## src/rtl/instr_cache_pkg.sv

```systemverilog
// Shared types and field-width helpers for the instruction cache and its storage array.
package instr_cache_pkg;

  localparam int INSTR_W  = 32;
  localparam int OFFSET_W = 2;

  typedef enum logic {
    IDLE,
    REFILL
  } state_e;

  function automatic int word_bits(input int words_per_line);
    return $clog2(words_per_line);
  endfunction

  function automatic int index_bits(input int num_lines);
    return $clog2(num_lines);
  endfunction

  function automatic int tag_bits(input int addr_w, input int num_lines, input int words_per_line);
    return addr_w - OFFSET_W - word_bits(words_per_line) - index_bits(num_lines);
  endfunction

endpackage

```

## src/rtl/instr_cache_if.sv

```systemverilog
// Fetch-side and refill-side signals of the instruction cache, bundled for port connection.
interface instr_cache_if
  import instr_cache_pkg::*;
#(
  parameter int ADDR_W = 64
);

  logic [ADDR_W-1:0]  Address;
  logic               Flush;
  logic               Hit;
  logic [INSTR_W-1:0] Instruction;
  logic               Misalign;
  logic               Mem_Req;
  logic [ADDR_W-1:0]  Mem_Addr;
  logic               Mem_Ready;
  logic [INSTR_W-1:0] Mem_Data;

  modport slave (
    input  Address, Flush, Mem_Ready, Mem_Data,
    output Hit, Instruction, Misalign, Mem_Req, Mem_Addr
  );

  modport master (
    output Address, Flush, Mem_Ready, Mem_Data,
    input  Hit, Instruction, Misalign, Mem_Req, Mem_Addr
  );

endinterface

```

## src/rtl/instr_cache_array.sv

```systemverilog
// Direct-mapped line storage: data, tag and valid arrays with one write port and a combinational read.
module instr_cache_array
  import instr_cache_pkg::*;
#(
  parameter int NUM_LINES      = 16,
  parameter int WORDS_PER_LINE = 4,
  parameter int TAG_W          = 56,
  parameter int DATA_W         = INSTR_W,
  localparam int IDX_W         = index_bits(NUM_LINES),
  localparam int WORD_W        = word_bits(WORDS_PER_LINE)
)
(
  input  logic              clk_i,
  input  logic              rst_ni,
  input  logic              clear_i,
  input  logic              wr_en_i,
  input  logic              commit_i,
  input  logic [IDX_W-1:0]  wr_index_i,
  input  logic [WORD_W-1:0] wr_word_i,
  input  logic [DATA_W-1:0] wr_data_i,
  input  logic [TAG_W-1:0]  wr_tag_i,
  input  logic [IDX_W-1:0]  rd_index_i,
  input  logic [WORD_W-1:0] rd_word_i,
  output logic [DATA_W-1:0] rd_data_o,
  output logic [TAG_W-1:0]  rd_tag_o,
  output logic              rd_valid_o
);

  logic [DATA_W-1:0]    data_q [NUM_LINES][WORDS_PER_LINE];
  logic [TAG_W-1:0]     tag_q  [NUM_LINES];
  logic [NUM_LINES-1:0] valid_q;
  logic [NUM_LINES-1:0] valid_d;

  // Data and tags carry no reset; only the valid bits gate their use.
  always_ff @(posedge clk_i) begin
    if (wr_en_i) begin
      data_q[wr_index_i][wr_word_i] <= wr_data_i;
    end
    if (commit_i) begin
      tag_q[wr_index_i] <= wr_tag_i;
    end
  end

  always_comb begin
    valid_d = valid_q;
    if (clear_i) begin
      valid_d = '0;
    end else if (commit_i) begin
      valid_d[wr_index_i] = 1'b1;
    end
  end

  always_ff @(posedge clk_i or negedge rst_ni) begin
    if (!rst_ni) begin
      valid_q <= '0;
    end else begin
      valid_q <= valid_d;
    end
  end

  assign rd_data_o  = data_q[rd_index_i][rd_word_i];
  assign rd_tag_o   = tag_q[rd_index_i];
  assign rd_valid_o = valid_q[rd_index_i];

endmodule

```

## src/rtl/instr_cache.sv

```systemverilog
// Direct-mapped read-only instruction cache: zero-latency lookup, line refill over a req/ready beat handshake.
module instr_cache
  import instr_cache_pkg::*;
#(
  parameter int ADDR_W         = 64,
  parameter int NUM_LINES      = 16,
  parameter int WORDS_PER_LINE = 4
)
(
  input  logic          Clock,
  input  logic          Reset_n,
  instr_cache_if.slave  bus
);

  localparam int WORD_W   = word_bits(WORDS_PER_LINE);
  localparam int IDX_W    = index_bits(NUM_LINES);
  localparam int TAG_W    = tag_bits(ADDR_W, NUM_LINES, WORDS_PER_LINE);
  localparam int LINE_LSB = OFFSET_W + WORD_W;
  localparam int LINE_W   = ADDR_W - LINE_LSB;
  localparam logic [WORD_W-1:0] LAST_BEAT = WORD_W'(WORDS_PER_LINE - 1);

  state_e              state_q, state_d;
  logic [WORD_W-1:0]   beat_q, beat_d;
  logic [LINE_W-1:0]   line_q, line_d;

  logic                misalign;
  logic [WORD_W-1:0]   fetch_word;
  logic [IDX_W-1:0]    fetch_idx;
  logic [TAG_W-1:0]    fetch_tag;
  logic [IDX_W-1:0]    fill_idx;
  logic [TAG_W-1:0]    fill_tag;

  logic [INSTR_W-1:0]  rd_data;
  logic [TAG_W-1:0]    rd_tag;
  logic                rd_valid;
  logic                lookup_hit;
  logic                clear;
  logic                wr_en;
  logic                commit;

  assign misalign   = |bus.Address[OFFSET_W-1:0];
  assign fetch_word = bus.Address[LINE_LSB-1:OFFSET_W];
  assign fetch_idx  = bus.Address[LINE_LSB+IDX_W-1:LINE_LSB];
  assign fetch_tag  = bus.Address[ADDR_W-1:LINE_LSB+IDX_W];

  // The latched line number holds both the victim index and the tag to commit.
  assign fill_idx = line_q[IDX_W-1:0];
  assign fill_tag = line_q[LINE_W-1:IDX_W];

  instr_cache_array #(
    .NUM_LINES      (NUM_LINES),
    .WORDS_PER_LINE (WORDS_PER_LINE),
    .TAG_W          (TAG_W),
    .DATA_W         (INSTR_W)
  ) u_array (
    .clk_i      (Clock),
    .rst_ni     (Reset_n),
    .clear_i    (clear),
    .wr_en_i    (wr_en),
    .commit_i   (commit),
    .wr_index_i (fill_idx),
    .wr_word_i  (beat_q),
    .wr_data_i  (bus.Mem_Data),
    .wr_tag_i   (fill_tag),
    .rd_index_i (fetch_idx),
    .rd_word_i  (fetch_word),
    .rd_data_o  (rd_data),
    .rd_tag_o   (rd_tag),
    .rd_valid_o (rd_valid)
  );

  assign lookup_hit = (state_q == IDLE) && rd_valid && (rd_tag == fetch_tag)
                      && !misalign && !bus.Flush;

  always_comb begin
    state_d = state_q;
    beat_d  = beat_q;
    line_d  = line_q;
    clear   = 1'b0;
    wr_en   = 1'b0;
    commit  = 1'b0;
    unique case (state_q)
      IDLE: begin
        if (bus.Flush) begin
          clear = 1'b1;
        end else if (!lookup_hit && !misalign) begin
          line_d  = bus.Address[ADDR_W-1:LINE_LSB];
          beat_d  = '0;
          state_d = REFILL;
        end
      end
      REFILL: begin
        // Flush wins over a beat arriving in the same cycle; that beat is dropped.
        if (bus.Flush) begin
          clear   = 1'b1;
          state_d = IDLE;
        end else if (bus.Mem_Ready) begin
          wr_en  = 1'b1;
          beat_d = beat_q + WORD_W'(1);
          if (beat_q == LAST_BEAT) begin
            commit  = 1'b1;
            state_d = IDLE;
          end
        end
      end
      default: state_d = IDLE;
    endcase
  end

  always_ff @(posedge Clock or negedge Reset_n) begin
    if (!Reset_n) begin
      state_q <= IDLE;
      beat_q  <= '0;
      line_q  <= '0;
    end else begin
      state_q <= state_d;
      beat_q  <= beat_d;
      line_q  <= line_d;
    end
  end

  assign bus.Hit         = lookup_hit;
  assign bus.Instruction = lookup_hit ? rd_data : '0;
  assign bus.Misalign    = misalign;
  assign bus.Mem_Req     = (state_q == REFILL);
  assign bus.Mem_Addr    = (state_q == REFILL) ? {line_q, beat_q, {OFFSET_W{1'b0}}} : '0;

endmodule

```

## src/flat_wrapper.sv

```systemverilog
// flat-port wrapper written by rule: the top's interface ports become plain ports
module instr_cache_flat import instr_cache_pkg::*;
#(
  parameter int ADDR_W         = 64,
  parameter int NUM_LINES      = 16,
  parameter int WORDS_PER_LINE = 4
)
  (Clock, Reset_n, bus_Address, bus_Flush, bus_Mem_Ready, bus_Mem_Data, bus_Hit, bus_Instruction, bus_Misalign, bus_Mem_Req, bus_Mem_Addr);
  instr_cache_if #(.ADDR_W(ADDR_W)) bus_i ();
  input  logic Clock;
  input  logic Reset_n;
  input wire logic [$bits(bus_i.Address)-1:0] bus_Address;
  input wire logic [$bits(bus_i.Flush)-1:0] bus_Flush;
  input wire logic [$bits(bus_i.Mem_Ready)-1:0] bus_Mem_Ready;
  input wire logic [$bits(bus_i.Mem_Data)-1:0] bus_Mem_Data;
  output wire logic [$bits(bus_i.Hit)-1:0] bus_Hit;
  output wire logic [$bits(bus_i.Instruction)-1:0] bus_Instruction;
  output wire logic [$bits(bus_i.Misalign)-1:0] bus_Misalign;
  output wire logic [$bits(bus_i.Mem_Req)-1:0] bus_Mem_Req;
  output wire logic [$bits(bus_i.Mem_Addr)-1:0] bus_Mem_Addr;
  assign bus_i.Address = bus_Address;
  assign bus_i.Flush = bus_Flush;
  assign bus_i.Mem_Ready = bus_Mem_Ready;
  assign bus_i.Mem_Data = bus_Mem_Data;
  assign bus_Hit = bus_i.Hit;
  assign bus_Instruction = bus_i.Instruction;
  assign bus_Misalign = bus_i.Misalign;
  assign bus_Mem_Req = bus_i.Mem_Req;
  assign bus_Mem_Addr = bus_i.Mem_Addr;
  instr_cache #(.ADDR_W(ADDR_W), .NUM_LINES(NUM_LINES), .WORDS_PER_LINE(WORDS_PER_LINE)) u_core (.Clock(Clock), .Reset_n(Reset_n), .bus(bus_i));
endmodule
```

## config.mk

```make
export PLATFORM = ihp-sg13g2
export DESIGN_NAME = instr_cache_flat
export DESIGN_NICKNAME = d
export VERILOG_FILES = /design/src/rtl/instr_cache_pkg.sv /design/src/rtl/instr_cache_if.sv /design/src/rtl/instr_cache_array.sv /design/src/rtl/instr_cache.sv /design/src/flat_wrapper.sv
export SDC_FILE = /design/constraint.sdc
export NUM_CORES = 2
export LEC_CHECK = 0
export BUFFER_PORTS_ARGS = -buffer_cell sg13g2_buf_4
export CAP_MARGIN = 25
export CORE_ASPECT_RATIO = 0.5
export CORE_MARGIN = 20
export CORE_UTILIZATION = 50
export CTS_CLUSTER_DIAMETER = 100
export DETAILED_ROUTE_END_ITERATION = 10
export GPL_TIMING_DRIVEN = 1
export PLACE_DENSITY = 0.79
export SETUP_SLACK_MARGIN = 0.5
export SYNTH_ARGS = -nofsm -noshare
export SYNTH_HDL_FRONTEND = slang
export SYNTH_SLANG_ARGS = --single-unit
```

## constraint.sdc

```tcl
create_clock -name Clock -period 3.4 [get_ports Clock]
set_input_delay 0.17 -clock Clock [delete_from_list [all_inputs] [get_ports Clock]]
set_output_delay 0.17 -clock Clock [all_outputs]
set_load 0.1 [all_outputs]
```

# [Word-level counts from Yosys, hierarchy flattened]
# Memory sizes are Yosys's and may differ from the RTL's.
# Cells that the tools add are included.
[totals] reg_bits=79 ram_bits=2944 in_bits=100 output_inout_bits=99 memories=2
[memory_table] memory="u_core.u_array.data_q" depth=16 word_bits=128 rd=1 rd_ports_with_merged_regs=0 wr=1 line="instr_cache_array.sv:29" text="logic [DATA_W-1:0] data_q [NUM_LINES][WORDS_PER_LINE];"
[memory_table] memory="u_core.u_array.tag_q" depth=16 word_bits=56 rd=1 rd_ports_with_merged_regs=0 wr=1 line="instr_cache_array.sv:30" text="logic [TAG_W-1:0] tag_q [NUM_LINES];"
[op_classes] add_sub_neg=1 n_lt_le_gt_ge=6 eq_ne=6 mux=36 bitwise_logic=5 n_reduce_logical=14
[op_table] op="2-to-1 mux 128 bit" n=1
[op_table] op="2-to-1 mux 32 bit" n=4
[op_table] op="binary-select mux 32 bit (select 2 bit)" n=1
[op_table] op="demux 32 bit (select 2 bit)" n=1
[op_table] op="2-to-1 mux 64 bit" n=1
[op_table] op="== test 56 bit" n=1
[op_table] op="2-to-1 mux 16 bit" n=2
[op_table] op="2-to-1 mux 1 bit" n=18
[op_table] op="OR 16 bit" n=1
[op_table] op="< comparator 4 x 5 -> 1 bit (second input constant)" n=2
[op_table] op="2-to-1 mux 2 bit" n=4
[op_table] op="!= test 2 bit (second input constant)" n=4
[op_table] op="logical AND 1 bit" n=7
[op_table] op="greater-or-equal comparator 3 bit (second input constant)" n=2
[op_table] op="NOT 2 -> 3 bit" n=2
[op_table] op="binary-select mux 1 bit (select 4 bit)" n=1
[op_table] op="demux 1 bit (select 4 bit)" n=1
[op_table] op="greater-or-equal comparator 4 x 1 -> 1 bit (second input constant)" n=1
[op_table] op="one-hot mux 2 bit (2 select lines)" n=1
[op_table] op="AND reduction 4 bit" n=1
[op_table] op="logical NOT 1 bit" n=3
[op_table] op="< comparator 3 x 1 -> 1 bit (second input constant)" n=1
[op_table] op="AND reduction 3 bit" n=1
[op_table] op="adder 2 x 1 -> 2 bit (second input constant)" n=1
[op_table] op="5 further kinds" n=6

# [Depth between registers and ports, before layout]
[depth] depth_word=11 ltp_mapped=17 ltp_nobuf=10

# [Modules after synthesis]
# From an unflattened synthesis, not the netlist that was laid out.
[unflattened] cells_unflattened=8588 hier_area_um2=258451.8
[by_module_without_submodules] module="instr_cache_array" n_inst=1 cells_each=8241 area_per_inst_um2=251702.3
[by_module_without_submodules] module="instr_cache" n_inst=1 cells_each=347 area_per_inst_um2=6749.5

# [Least setup slack after synthesis]
# No wires, ideal clock.
[synth_timing] path_type="flip-flop to output port" startpoint="register u_core.state_q, in the netlist u_core.bus.Mem_Req" endpoint="output port bus_Instruction[11]" arrival_ns=2.455 path_slack_ns=0.775 stages_incl_launch_ff=13 path_cell_list="dfrbpq_1 -> buf_2 -> buf_1 -> nor3_1 -> nand4_1 -> or3_1 -> nor4_1 -> nand4_1 -> nor4_2 -> nand4_1 -> buf_4 -> buf_8 -> nor2_1"
[synth_between] elab_chain_cells=6
[synth_lines] element="start, declared" line="instr_cache.sv:22" text="state_e state_q, state_d;"
[synth_lines] element="start signal, assigned" line="instr_cache.sv:116" text="state_q <= state_d;"
[synth_lines] element="NOT 1 bit (no source line)"
[synth_lines] element="logical AND 1 bit (2 in series)" line="instr_cache.sv:72" text="assign lookup_hit = (state_q == IDLE) && rd_valid && (rd_tag == fetch_tag)"
[synth_lines] element="logical AND 1 bit (2 in series)" line="instr_cache.sv:73" text="&& !misalign && !bus.Flush;"
[synth_lines] element="2-to-1 mux 32 bit" line="instr_cache.sv:123" text="assign bus.Instruction = lookup_hit ? rd_data : '0;"
[synth_lines] element="end, declared" line="flat_wrapper.sv:17" text="output wire logic [$bits(bus_i.Instruction)-1:0] bus_Instruction;"
# Every way passes these cells.

# [Final worst setup path]
[layout_timing] startpoint="input port bus_Address[6]" endpoint="output port bus_Instruction[28]"
[layout_between] elab_chain_cells=7
[layout_lines] element="start, declared" line="flat_wrapper.sv:12" text="input wire logic [$bits(bus_i.Address)-1:0] bus_Address;"
[layout_lines] element="parallel branches: the longest is 6 deep, another holds memory read (16 x 56 bit)"
[layout_lines] element="2-to-1 mux 32 bit *" line="instr_cache.sv:123"
# Every way passes the cells marked *. The select of a mux whose other input is x is not followed.

==> flow_metrics.tcl <==
set metrics [dict create \
    status "complete, but fails checks" \
    violations "max-fanout violations, negative setup slack" \
    clock-sinks 3023 \
    worstPathRequired_ps 3230 \
    drt_iter0_drc 4266 \
    post-route-min-period_ps 3530 \
    grt_pass1_wl_mm 788 \
    drv_slew 0 \
    die_height_um 546 \
    ys.flop_type "dfrbpq_1" \
    drc 0 \
    start_util_pct 50.3 \
    drive_gt1_share_pct 8.20 \
    globalRoute.totalOverflow 0 \
    cts_tree "done" \
    numCtsBuffers 452 \
    finalHoldViolations 0 \
    clk_path_buf_depth 4 \
    criticalPathCategory "in2out" \
    place_area_um2 281000 \
    hpwlAfterDp_mm 416 \
    wirelength_mm 555 \
    cp_max_fo 7 \
    vias 83200 \
    leakage_nw 15100 \
    syn_area_per_cell_um2 28.7 \
    drv_cap 0 \
    rows 133 \
    synth_seq_cells 3023 \
    avgRoutedWirePerCell_um 42.6 \
    tightest_slew_ps 900 \
    setup_ws_ps -127 \
    muxShareOfSynthArea_pct 35.0 \
    hold_path.class "reg2reg" \
    fp.dieW_mm 1.05 \
    die_area_um2 574000 \
    final_cell_area_um2 305000 \
    synth_area_um2 256000 \
    wl_metal2_mm 279 \
    start_kind "input port" \
    cp_slowest_cell "nand4_1" \
    ant_nets 0 \
    ctsRootBufferMaster "buf_16" \
    slew_headroom_pct 64.1 \
    place_ws_ps -391 \
    rr_worst_depth 10 \
    synth_comb_area_leader "multiplexers" \
    worstSkewPairLatency_ps 450 \
    finalSetupViolations 24 \
    fanout_violations 2 \
    path_cells "buf_4 -> buf_4 -> buf_2 -> buf_2 -> mux4_1 -> mux4_1 -> xnor2_1 -> nand4_1 -> nor3_1 -> nand4_1 -> buf_4 -> buf_8 -> buf_8 -> buf_16 -> nor2_2 -> buf_8" \
    fin_skew_ps 14.4 \
    io_buffers 196 \
    cp.depth 16 \
    arrival_ps 3360 \
    peakVddDrop_uv 8530 \
    layout_commonest_cell "mux2_1" \
    num_tap_cells 0 \
    ys_seq_area_share_pct 57.9 \
    holdPathStages 2 \
    grt_pass1_vias 89818 \
    endpoint_kind "primary output" \
    ys_warn_count 1 \
    yosys.area_share.xor_xnor_pct 0.261 \
    drt-vias-per-instance 6.38 \
    period_share_pct 104 \
    ys_types 42 \
    grt.total_usage_pct 12.0 \
    metal4WireLength_mm 13.6 \
    dr.pass1.iters 5 \
    ios 199 \
    clk_pin_slew_ps 20 \
    slowest_delay_ps 550 \
    synthSimpleGateAreaFrac_pct 1.94 \
    route.metal3.wl_mm 262 \
    power_density_nw_per_um2 286 \
    fin_setup_tns_ps -1460 \
    fmax_mhz 284 \
    cts_max_level 6 \
    final_cell_mix "mux2_1 (3144), dfrbpq_1 (3020), tiehi (2944), buf_1 (1153), mux4_1 (852)" \
    final_nets 13112 \
    synth_cells 8904 \
    gp_congestion 0.505 \
    grt_max_degree 9 \
    antenna_found_initial 14 \
    cp.buffers_inverters 9 \
    rsz0062_at_grt "true" \
    fp.coreArea_um2 508000 \
    synth_compound_area_share_pct 0.687 \
    cp_top_family "buffers and inverters" \
    areaGrowthSynthToFinish_pct 19.2 \
]
timing repair:
| action | CTS | global route |
|---|---|---|
| resized for setup | 94 | 70 |
| gates cloned | 0 | 0 |
| setup endpoints to repair | 705 | 508 |
| hold buffers | 91 | 0 |
| hold endpoints to repair | 614 | 0 |
| pin swaps | 11 | 16 |
| setup buffers | 11 | 13 |
metrics by stage:
stage          utilization [%]  hold slack [ps]  power (W)  instances
2_1_floorplan                -              267     0.0555      11848
3_3_place_gp              55.3              280     0.0568      12443
3_5_place_dp              55.3              285     0.0570      12443
4_1_cts                   59.9             96.1     0.0868      13004
5_1_grt                   60.0              138     0.0886      13018
6_report                  60.0              295     0.0871      13031
sequential cells by signal, indices dropped and copies added, names as in the netlist:
register                flops
u_core.beat_q               2
u_core.line_q              60
u_core.u_array.tag_q      896
u_core.bus.Mem_Req          1
u_core.u_array.valid_q     16
u_core.u_array.data_q    2048
worst paths after layout:
kind | to | start | slack (ps)
max in group asynchronous | u_core.line_q[35]$_DFFE_PN0P_ | Reset_n | 2210
hold reg to reg | u_core.u_array.valid_q[8]$_DFFE_PN0P_ | u_core.u_array.valid_q[8]$_DFFE_PN0P_ | 290
setup / recovery | bus_Instruction[28] | bus_Address[6] | -130
min in group asynchronous | u_core.line_q[54]$_DFFE_PN0P_ | Reset_n | 400
setup reg to reg | u_core.u_array.data_q[2][66]$_DFFE_PP_ | u_core.bus.Mem_Req$_DFF_PN0_ | 480
hold / removal | u_core.u_array.valid_q[8]$_DFFE_PN0P_ | u_core.u_array.valid_q[8]$_DFFE_PN0P_ | 290
cells by family (layout without fill, tap and decap cells):
| kind of cell | Yosys count | in the layout |
|---|---|---|
| buf+inv | 1090 | 2259 |
| xor+xnor | 46 | 46 |
| flops | 3023 | 3023 |
| other cells | 2 | 2960 |
| compound gates | 181 | 181 |
| simple gates | 565 | 565 |
| mux | 3997 | 3997 |
synth_stat cells, drive strengths merged, types with 42 or more instances:
cell | instances | area share, %
nand2b | 42 | 0.15
o21ai | 53 | 0.19
buf | 1044 | 4.1
and2 | 89 | 0.32
mux2 | 3145 | 22
mux4 | 852 | 13
nor2 | 101 | 0.29
a21oi | 88 | 0.31
dfrbpq | 3023 | 58
nand2 | 149 | 0.42
nor3 | 46 | 0.17
inv | 46 | 0.10
worst register-to-register path: cells and delay by family, from the launching register on:
kind,cells,stage delay [ps]
buffers and inverters,5,1030
flip-flops,1,180
AND/OR/NAND/NOR,4,1390
multiplexers,1,190
power breakdown:
group	switching (W)	internal (W)
clock	0.0106	0.0196
combinational	0.00263	0.00275
sequential	0.000806	0.0506
routing by layer:
metal	up-vias	part of all wire (%)	GRT usage (%)
Metal5	-	0.18	0.0613
Metal4	67	2.5	0.341
Metal3	1527	47	20.7
Metal2	40226	50	27.3
Metal1	41380	-	-
area by class of cell:
cell class | count | area [µm²]
fillers | 22818 | 203000
flip-flops and latches | 3023 | 148000
multi-input cells | 4789 | 97200
tie cells | 2946 | 21400
clock buffers | 459 | 20800
repair buffers | 1754 | 17000
inverters | 46 | 269
diodes | 14 | 76.2
Power figures use the tool's default switching activity.
